**config.mk**
```make
export PLATFORM = ihp-sg13g2
export DESIGN_NAME = tdm_demux
export DESIGN_NICKNAME = d
export VERILOG_FILES = /design/src/rtl/tdm_demux.sv
export SDC_FILE = /design/constraint.sdc
export NUM_CORES = 1
export LEC_CHECK = 0
export ABC_CLOCK_PERIOD_IN_PS = 1500
export BUFFER_PORTS_ARGS = -buffer_cell sg13g2_buf_2
export CELL_PAD_IN_SITES_DETAIL_PLACEMENT = 1
export CELL_PAD_IN_SITES_GLOBAL_PLACEMENT = 1
export CORE_MARGIN = 25
export CORE_UTILIZATION = 48
export CTS_BUF_LIST = sg13g2_buf_4
export CTS_CLUSTER_DIAMETER = 150
export DETAILED_ROUTE_END_ITERATION = 8
export GPL_TIMING_DRIVEN = 0
export PLACE_DENSITY = 0.86
export SLEW_MARGIN = 30
export SYNTH_ARGS = -nofsm -noshare
export SYNTH_HDL_FRONTEND = slang
export SYNTH_SLANG_ARGS = --single-unit
```
**constraint.sdc**
```tcl
create_clock -name clk -period 1.5 [get_ports clk]
set_input_delay 0.075 -clock clk [delete_from_list [all_inputs] [get_ports clk]]
set_output_delay 0.075 -clock clk [all_outputs]
set_load 0.005 [all_outputs]
```
**src/rtl/tdm_demux.sv**
```systemverilog
// Receive side of an N:1 slot-select TDM link.
// Beats are collected into a shadow frame, and Y is published all at once when a frame completes.
module tdm_demux #(
  parameter int N = 16,
  parameter int W = 1,
  localparam int SW = $clog2(N)
) (
  input  logic            clk,
  input  logic            rst_n,
  input  logic [W-1:0]    din,
  input  logic            din_valid,
  input  logic            frame_sync,
  output logic [N*W-1:0]  Y,
  output logic            frame_valid,
  output logic [SW-1:0]   sel,
  output logic            locked,
  output logic            sync_err
);

  typedef enum logic {HUNT, RUN} state_t;

  state_t         state_q, state_d;
  logic [SW-1:0]  sel_q, sel_d;
  logic [N*W-1:0] shadow_q, shadow_d;
  logic [N*W-1:0] y_q, y_d;
  logic           frame_valid_q, frame_valid_d;
  logic           sync_err_q, sync_err_d;

  always_comb begin
    state_d       = state_q;
    sel_d         = sel_q;
    shadow_d      = shadow_q;
    y_d           = y_q;
    frame_valid_d = 1'b0;
    sync_err_d    = 1'b0;
    if (din_valid) begin
      if (state_q == HUNT) begin
        if (frame_sync) begin
          shadow_d[W-1:0] = din;
          sel_d           = SW'(1);
          state_d         = RUN;
        end
      end else if (frame_sync) begin
        // Sync anywhere but slot 0 drops the partial frame and restarts at lane 0.
        sync_err_d      = (sel_q != '0);
        shadow_d[W-1:0] = din;
        sel_d           = SW'(1);
      end else if (sel_q == '0) begin
        sync_err_d = 1'b1;
        state_d    = HUNT;
      end else if (sel_q == SW'(N-1)) begin
        // The last slot goes straight into Y so that every lane updates together.
        y_d           = {din, shadow_q[(N-1)*W-1:0]};
        frame_valid_d = 1'b1;
        sel_d         = '0;
      end else begin
        shadow_d[int'(sel_q)*W +: W] = din;
        sel_d                        = sel_q + SW'(1);
      end
    end
  end

  always_ff @(posedge clk or negedge rst_n) begin
    if (!rst_n) begin
      state_q       <= HUNT;
      sel_q         <= '0;
      shadow_q      <= '0;
      y_q           <= '0;
      frame_valid_q <= 1'b0;
      sync_err_q    <= 1'b0;
    end else begin
      state_q       <= state_d;
      sel_q         <= sel_d;
      shadow_q      <= shadow_d;
      y_q           <= y_d;
      frame_valid_q <= frame_valid_d;
      sync_err_q    <= sync_err_d;
    end
  end

  assign Y           = y_q;
  assign frame_valid = frame_valid_q;
  assign sel         = sel_q;
  assign locked      = (state_q == RUN);
  assign sync_err    = sync_err_q;

endmodule

```
==> results.py, run 1 <==
metrics = {
    "run_status": {
        "outcome": "completed",
    },
    "placement": {
        "dp_hpwl_um": 4083,
        "place_inst": 160,
        "routabilityCongestion": 0.4915,
        "dpl_worst_slack_ps": -177.7,
        "dpl_cell_area_um2": 3279,
        "port_buffers": 27,
    },
    "synthesis": {
        "ys_ff_latch": 38,
        "avgSynthCellArea_um2": 24.49,
        "yosysWarnings": 1,
        "yosysUniqueCellTypes": 23,
        "synth_area_um2": 2939,
        "ys_seq_area_share_pct": 63.33,
        "synthesis.nets": 125,
        "netlist_instances": 120,
    },
    "routing": {
        "viasPerCell": 6.453,
        "first_iter_violations": 78,
        "wl_um": 5342,
        "antenna_left": 0,
        "dr.pass1.iters": 4,
        "via_count": 1110,
        "routedLengthmetal2_um": 2955,
        "drc": 0,
        "route.metal4.wl_um": 106,
        "wl_per_cell_um": 31.06,
        "wl_metal3_um": 2280,
    },
    "finish": {
        "final_area_um2": 3427,
        "layout-drive-gt1-share_pct": 25.00,
        "syn_to_final_growth_pct": 16.60,
        "antenna_cells": 0,
        "layout_commonest_cell": "dfrbpq_1",
        "stdcell_count": 172,
        "most-common-layout-cells": "38 x dfrbpq_1, 31 x mux2_1, 29 x buf_2",
        "nNetsFinal": 177,
    },
    "floorplanning": {
        "die_w_um": 128.3,
        "start_util_pct": 50.00,
        "ioPinCount": 28,
        "die_h_um": 128.3,
        "n_tap_cell": 0,
        "dieArea_um2": 16450,
        "rows": 20,
        "core_area_um2": 5879,
    },
    "setup_path": {
        "worstPathCellList": "buf_2 > buf_1 > nand2_2 > nor3_2 > buf_8 > buf_1 > mux2_1",
        "crit_arrival_ps": 1510,
        "endpoint": "Y[8]",
        "r2r_start": "sel[2]",
        "cp.required_ps": 1600,
        "r2r_end": "Y[8]",
        "cp-startpoint": "sel[2]",
        "crit_fanout": 8,
        "critPathKind": "reg2reg",
        "worstSetupEndpointType": "register",
        "cpMostUsedCell": "buf_1",
        "regToRegSetupSlack_ps": 90,
        "slowest_stage": "mux2_1",
        "max_stage_delay_ps": 230,
        "start_kind": "register",
        "ff2ff_path_depth": 7,
    },
    "clock_tree": {
        "cts.sinks": 38,
        "clock_latency_ps": 220,
        "tritoncts": "built",
        "cts_setup_buffers": 1,
        "clockBufferDepth": 2,
        "cts_made_buffers": 9,
        "cts_root_buf": "buf_4",
        "clk_pin_slew_ps": 40,
        "ctsResizeCount": 0,
        "cts_hold_buf": 0,
        "htreeDepth": 3,
    },
    "grt": {
        "grt_overflow": 0,
        "grt_pass1_vias": 1238,
        "grt_pass1_wl_um": 8308,
        "grt_max_degree": 9,
        "antenna_found_initial": 0,
        "grt_usage_pct": 4.778,
    },
    "power_and_ir_drop": {
        "fin_total_pwr_mw": 2.419,
        "powerDensity_nw_per_um2": 705.7,
        "p_leak_nw": 155.8,
        "ir_worst_vdd_v": 0.004519,
    },
    "sta": {
        "fin_ws_ps": 90.77,
        "whs_ps": 93.12,
        "layout_min_cycle_time_ps": 1409,
        "finalClockSkew_ps": 4.757,
        "max_freq_ghz": 0.7096,
        "maxSlewHeadroom_pct": 87.76,
        "min_period_over_period_pct": 93.95,
        "rsz0062_at_grt": "false",
        "setup_viol": 0,
        "drv_fanout": 0,
        "slew_violations": 0,
        "hold_viol": 0,
        "worstMarginPinSlew_ps": 307.0,
    },
    "run": {
        "maxCapViolCount": 0,
    },
    "min_path": {
        "min_path_cells": 2,
        "holdCritPathClass": "in2reg",
    },
}
-- worst max-delay path: cells and delay by family (launching register included) --
family        cells  cell delay [ps]
flops             1              190
buf+inv           4              590
mux               1              230
simple gates      2              290
-- synthesized netlist by cell type, drive strengths merged --
master | number | area (um2)
a21o | 2 | 25.40
a21oi | 1 | 9.072
a22oi | 1 | 10.85
and2 | 1 | 9.072
and3 | 1 | 12.70
and4 | 1 | 14.52
buf | 7 | 78.02
dfrbpq | 38 | 1862
inv | 2 | 10.89
mux2 | 31 | 562.5
nand2 | 4 | 36.29
nand2b | 5 | 45.36
nand3b | 1 | 12.70
nor2 | 1 | 7.258
nor3 | 11 | 107.0
nor4 | 7 | 76.20
o21ai | 5 | 45.36
xnor2 | 1 | 14.52
-- where the power goes --
part / total (mW) / internal [mW] / switching (mW)
registers: 1.61 / 1.55 / 0.0583
clock network: 0.443 / 0.224 / 0.220
logic: 0.366 / 0.161 / 0.205
-- metrics by stage --
stage | util [%] | TNS [ps]
finish | 58.30 | 0
global route | 58.30 | 0
CTS | 58.30 | 0
detailed placement | 55.77 | -1295
global placement | 54.17 | 0
floorplan | - | 0
-- worst min path at each step --
stage	startpoint	end	slack [ps]
floorplan	rst_n	Y[0]	170
global placement	frame_valid	frame_valid	300
detailed placement	sync_err	sync_err	300
CTS	din	shadow_q[2]	80
global route	din	shadow_q[0]	70
finish	din	shadow_q[1]	90
-- registers in the layout, summed over array words and instances, names as in the netlist --
signal	cells
Y	16
shadow_q	15
sel	4
frame_valid	1
locked	1
sync_err	1
-- per-layer routing --
metal | GRT usage, % | part of all wire, %
Metal5 | 0 | 0
Metal3 | 7.264 | 43
Metal4 | 0 | 2.0
Metal2 | 12.45 | 55
-- layout make-up --
class / count / area [um2]
Fill cell: 360 / 2451
Sequential cell: 38 / 1862
Multi-Input combinational cell: 73 / 988.8
Timing Repair Buffer: 41 / 346.6
Clock buffer: 9 / 130.6
Buffer: 7 / 78.02
Clock inverter: 2 / 10.89
Inverter: 2 / 10.89
-- logic make-up after synthesis --
| group | Yosys count | share of synthesized area [%] |
|---|---|---|
| AOI/OAI and AO/OA | 9 | 3.085 |
| xor gates and xnor gates | 1 | 0.4938 |
| buffers and inverters | 9 | 3.025 |
| DFF | 38 | 63.33 |
| muxes | 31 | 19.14 |
| and+or+nand+nor | 32 | 10.93 |
No activity file was read; power rests on OpenSTA's default activity.
==> inputs of run 2 (changes only) <==
--- a/config.mk
+++ b/config.mk
@@ -8,14 +8,16 @@
 export ABC_CLOCK_PERIOD_IN_PS = 1500
 export BUFFER_PORTS_ARGS = -buffer_cell sg13g2_buf_2
 export CELL_PAD_IN_SITES_DETAIL_PLACEMENT = 1
-export CELL_PAD_IN_SITES_GLOBAL_PLACEMENT = 1
-export CORE_MARGIN = 25
-export CORE_UTILIZATION = 48
+export CELL_PAD_IN_SITES_GLOBAL_PLACEMENT = 2
+export CORE_ASPECT_RATIO = 1.75
+export CORE_MARGIN = 20
+export CORE_UTILIZATION = 41
 export CTS_BUF_LIST = sg13g2_buf_4
 export CTS_CLUSTER_DIAMETER = 150
 export DETAILED_ROUTE_END_ITERATION = 8
 export GPL_TIMING_DRIVEN = 0
-export PLACE_DENSITY = 0.86
+export PLACE_DENSITY = 0.85
+export RECOVER_POWER = 100
 export SLEW_MARGIN = 30
 export SYNTH_ARGS = -nofsm -noshare
 export SYNTH_HDL_FRONTEND = slang
==> run 2 against run 1 <==
Against the previous run: combinational power decreased by 8.2%; first-iteration DRC count shrank 22%; cell count unchanged; die area shrank 3.9%; global-route usage increased by 0.30 points; sequential share of layout area increased by 0.85 points; non-clock buffer count unchanged; worst setup slack better by 56 ps; register-to-register slack improved by 60 ps; via count fell by 0.72%; clock power barely moved; sequential cell count unchanged; highest routed layer unchanged.
==> results.py, run 2 (synthesized netlist as in run 1, its figures left out) <==
metrics = {
    "routing": {
        "first_iter_violations": 61,
        "wl_metal3_um": 1940,
        "via_count": 1102,
        "wl_um": 5281,
        "dr.pass1.iters": 4,
        "route.metal4.wl_um": 112,
        "viasPerCell": 6.407,
        "routedLengthmetal2_um": 3228,
        "antenna_left": 0,
        "drc": 0,
        "wl_per_cell_um": 30.70,
    },
    "clock_tree": {
        "cts.sinks": 38,
        "cts_made_buffers": 9,
        "htreeDepth": 3,
        "tritoncts": "built",
        "cts_root_buf": "buf_4",
        "clockBufferDepth": 2,
        "cts_hold_buf": 0,
        "clk_pin_slew_ps": 40,
        "clock_latency_ps": 220,
    },
    "run": {
        "maxCapViolCount": 0,
    },
    "setup_path": {
        "cpMostUsedCell": "buf_1",
        "critPathKind": "reg2reg",
        "worstSetupEndpointType": "register",
        "crit_arrival_ps": 1450,
        "worstPathCellList": "buf_1 > buf_1 > nand2_2 > nor3_2 > buf_8 > buf_2 > mux2_1",
        "cp_top_family": "buffers and inverters",
        "max_stage_delay_ps": 200,
        "critical_path_buf_inv_count": 4,
        "crit_fanout": 8,
        "start_kind": "register",
        "cp.required_ps": 1600,
        "slowest_stage": "dfrbpq_1",
    },
    "sta": {
        "rsz0062_at_grt": "false",
        "finalClockSkew_ps": 4.144,
        "setup_viol": 0,
        "maxSlewHeadroom_pct": 86.25,
        "layout_min_cycle_time_ps": 1353,
        "min_period_over_period_pct": 90.21,
        "fin_ws_ps": 146.9,
        "hold_viol": 0,
        "whs_ps": 95.28,
        "tns_ps": 0,
        "slew_violations": 0,
        "max_freq_ghz": 0.7391,
        "drv_fanout": 0,
        "worstMarginPinSlew_ps": 344.7,
    },
    "floorplanning": {
        "dieArea_um2": 15810,
        "start_util_pct": 43.50,
        "core_area_um2": 6757,
        "n_tap_cell": 0,
        "die_w_um": 104.0,
        "rows": 28,
        "die_h_um": 152.0,
        "ioPinCount": 28,
    },
    "run_status": {
        "outcome": "completed",
    },
    "grt": {
        "grt_pass1_wl_um": 8280,
        "antenna_found_initial": 0,
        "grt_max_degree": 9,
        "grt_usage_pct": 5.080,
        "grt_overflow": 0,
        "grt_pass1_vias": 1182,
    },
    "finish": {
        "most-common-layout-cells": "43 x buf_1, 38 x dfrbpq_1, 31 x mux2_1",
        "largest_register_ffs": 16,
        "nNetsFinal": 177,
        "fillCellCount": 442,
        "layout-drive-gt1-share_pct": 9.884,
        "syn_to_final_growth_pct": 14.81,
        "stdcell_count": 172,
        "layout_commonest_cell": "buf_1",
        "antenna_cells": 0,
    },
    "min_path": {
        "holdCritPathClass": "in2reg",
    },
    "power_and_ir_drop": {
        "p_leak_nw": 211.7,
        "ir_worst_vdd_v": 0.003996,
        "powerDensity_nw_per_um2": 706.7,
        "fin_total_pwr_mw": 2.385,
    },
    "placement": {
        "routabilityCongestion": 0.4915,
        "port_buffers": 27,
        "dpl_worst_slack_ps": -178.1,
        "place_inst": 160,
        "dp_hpwl_um": 4220,
    },
}
==> run 2: worst paths after layout <==
kind / startpoint / endpoint / slack (ps) / cells after the start
setup / recovery: sel[1] / Y[13] / 150 / 7
hold / removal: din / shadow_q[0] / 100 / 2
setup reg to reg: sel[1] / Y[13] / 150 / 7
hold reg to reg: Y[9] / Y[9] / 320 / 1
max in group asynchronous: rst_n / Y[15] / 890 / 3
min in group asynchronous: rst_n / shadow_q[0] / 310 / 2
==> run 2: cell type report <==
| class | instances | area, um2 | share of cell area (%) |
|---|---|---|---|
| clock buffer | 9 | 130.6 | 3.871 |
| sequential | 38 | 1862 | 55.16 |
| inverter | 2 | 10.89 | 0.3226 |
| timing repair buffer | 41 | 304.8 | 9.032 |
| buffer | 7 | 67.13 | 1.989 |
| clock inverter | 2 | 10.89 | 0.3226 |
| multi-input combinational | 73 | 988.8 | 29.30 |
==> run 2: where the power goes <==
part | switching [mW] | internal, mW
Sequential | 0.0574 | 1.55
Clock | 0.216 | 0.223
Combinational | 0.194 | 0.142
==> run 2: metrics by stage <==
step           area (um2)  util [%]
4_1_cts              3427     50.72
6_report             3375     49.95
3_5_place_dp         3279     48.52
5_1_grt              3375     49.95
2_1_floorplan        2939         -
3_3_place_gp         3184     47.13
==> run 2: what timing repair did <==
item / CTS / global route
gates resized for setup: 0 / 1
pin swaps: 1 / 0
gates cloned: 0 / 0
setup buffers: 1 / 0
endpoints found under the setup margin: 8 / 5
==> run 2: per-layer routing <==
| layer | share of wire [%] | global-route usage, % | vias up |
|---|---|---|---|
| Metal5 | 0 | 0 | - |
| Metal1 | - | - | 576 |
| Metal3 | 37 | 6.694 | 19 |
| Metal2 | 61 | 14.60 | 507 |
| Metal4 | 2.1 | 0 | 0 |
==> inputs of run 3 (changes only) <==
--- a/config.mk
+++ b/config.mk
@@ -6,7 +6,7 @@
 export NUM_CORES = 1
 export LEC_CHECK = 0
 export ABC_CLOCK_PERIOD_IN_PS = 1500
-export BUFFER_PORTS_ARGS = -buffer_cell sg13g2_buf_2
+export BUFFER_PORTS_ARGS = -buffer_cell sg13g2_buf_1
 export CELL_PAD_IN_SITES_DETAIL_PLACEMENT = 1
 export CELL_PAD_IN_SITES_GLOBAL_PLACEMENT = 2
 export CORE_ASPECT_RATIO = 1.75
==> run 3 against run 2 <==
Against the previous run: combinational power about the same; sequential power is essentially flat; cell count up 0.58%; count of clock-buffer cells in the layout did not move; sequential share of layout area hardly changed; first-iteration DRC count down 15%; clock power increased by 0.9%; non-clock buffer count increased by 1; critical path depth unchanged; fmax is 1.1% lower; utilization barely moved; power about the same.
==> results.py, run 3 (synthesized netlist as in run 1, its figures left out) <==
metrics = {
    "floorplanning": {
        "die_w_um": 104.0,
        "ioPinCount": 28,
        "dieArea_um2": 15810,
        "n_tap_cell": 0,
        "core_area_um2": 6757,
        "die_h_um": 152.0,
        "rows": 28,
        "start_util_pct": 43.50,
    },
    "placement": {
        "routabilityCongestion": 0.4916,
        "place_inst": 161,
        "port_buffers": 27,
        "dp_hpwl_um": 4001,
    },
    "finish": {
        "nNetsFinal": 178,
        "fillCellCount": 447,
        "stdcell_count": 173,
        "antenna_cells": 0,
        "layout_commonest_cell": "buf_1",
        "most-common-layout-cells": "47 x buf_1, 38 x dfrbpq_1, 31 x mux2_1",
        "syn_to_final_growth_pct": 14.88,
        "fin_util_pct": 49.97,
        "layout-drive-gt1-share_pct": 8.092,
        "largest_register_ffs": 16,
    },
    "setup_path": {
        "cp.required_ps": 1600,
        "crit_arrival_ps": 1470,
        "regToRegSetupSlack_ps": 130,
        "slowest_stage": "mux2_1",
        "cp_top_family": "buffers and inverters",
        "cpMostUsedCell": "buf_1",
        "critical_path_buf_inv_count": 4,
        "worstSetupEndpointType": "register",
        "critPathKind": "reg2reg",
        "worstPathCellList": "buf_1 > buf_1 > nand2_2 > nor3_2 > buf_8 > buf_1 > mux2_1",
        "start_kind": "register",
        "crit_fanout": 8,
        "max_stage_delay_ps": 210,
    },
    "power_and_ir_drop": {
        "powerDensity_nw_per_um2": 707.0,
        "ir_worst_vdd_v": 0.003970,
        "p_sw_mw": 0.4688,
        "p_leak_nw": 208.8,
        "pwr-share-comb_pct": 14.2,
        "switching_share_pct": 19.64,
        "pwr-share-seq_pct": 67.2,
        "pwr-share-clk_pct": 18.6,
        "p_int_mw": 1.918,
    },
    "sta": {
        "min_period_over_period_pct": 91.21,
        "worstMarginPinSlew_ps": 304.8,
        "drv_fanout": 0,
        "tns_ps": 0,
        "finalClockSkew_ps": 3.769,
        "hold_viol": 0,
        "max_freq_ghz": 0.7309,
        "layout_min_cycle_time_ps": 1368,
        "setup_viol": 0,
        "rsz0062_at_grt": "false",
        "slew_violations": 0,
        "maxSlewHeadroom_pct": 87.84,
    },
    "run_status": {
        "outcome": "completed",
    },
    "routing": {
        "route.metal4.wl_um": 42,
        "dr.pass1.iters": 4,
        "drc": 0,
        "routedLengthmetal2_um": 3014,
        "viasPerCell": 6.260,
        "first_iter_violations": 52,
        "via_count": 1083,
        "wl_per_cell_um": 29.10,
        "antenna_left": 0,
        "wl_um": 5034,
        "wl_metal3_um": 1978,
    },
    "clock_tree": {
        "clock_latency_ps": 220,
        "htreeDepth": 3,
        "cts_hold_buf": 0,
        "clk_pin_slew_ps": 40,
        "tritoncts": "built",
        "cts_root_buf": "buf_4",
        "clockBufferDepth": 2,
        "cts.sinks": 38,
        "cts_made_buffers": 9,
    },
    "grt": {
        "grt_pass1_wl_um": 7819,
        "grt_overflow": 0,
        "grt_usage_pct": 4.745,
        "grt_pass1_vias": 1186,
        "grt_max_degree": 9,
        "antenna_found_initial": 0,
    },
    "min_path": {
        "holdCritPathClass": "in2reg",
    },
    "run": {
        "maxCapViolCount": 0,
    },
}
==> run 3: cell count changes in the layout (fill, tap and decap cells not counted), sizes merged <==
cell / change
buf: +1
==> run 3: cell type report <==
class	instances	area [um2]	share of cell area, %
clock buffers	9	130.6	3.869
multi-input cells	73	988.8	29.29
inverters	2	10.89	0.3224
plain buffers	7	68.95	2.042
clock inverters	2	10.89	0.3224
flip-flops and latches	38	1862	55.13
repair buffers	42	304.8	9.027
==> run 3: final timing paths <==
kind | start | to | depth (start not counted)
setup / recovery | sel[1] | Y[15] | 7
hold / removal | frame_sync | sync_err | 3
setup reg to reg | sel[1] | Y[15] | 7
hold reg to reg | Y[10] | Y[10] | 1
max in group asynchronous | rst_n | frame_valid | 4
min in group asynchronous | rst_n | shadow_q[5] | 3
==> run 3: routing by layer <==
metal | up-vias | part of all wire (%) | global-route usage [%]
Metal1 | 571 | - | -
Metal2 | 502 | 60 | 13.15
Metal3 | 10 | 39 | 6.625
Metal4 | 0 | 0.83 | 0
Metal5 | - | 0 | 0
==> run 3: tightest hold or removal path, stage by stage <==
cell and delay (ps):
buf_1 120, xnor2_1 100, nor2_1 30
==> run 3: power groups by stage <==
stage | Clock [mW] | Combinational [mW] | Sequential [mW]
after floorplan | 0 | 0.216 | 1.61
after global placement | 0 | 0.310 | 1.62
after detailed placement | 0 | 0.348 | 1.62
after CTS | 0.455 | 0.350 | 1.61
after global routing | 0.492 | 0.375 | 1.61
final | 0.444 | 0.338 | 1.61
==> run 3: through the flow <==
stage	total power [mW]	setup WS, ps	instance area [um2]	hold WS (ps)
finish	2.387	131.8	3377	140.4
floorplan	1.827	377.8	2939	172.0
global route	2.482	18.15	3377	135.0
global placement	1.930	250.9	3135	296.9
CTS	2.412	154.2	3386	130.8
detailed placement	1.971	-101.7	3237	296.6
==> run 3: repair_timing <==
item	in CTS	in global routing
endpoints found under the hold margin	0	0
setup buffers	1	0
resized for setup	0	0
setup endpoints to repair	7	0
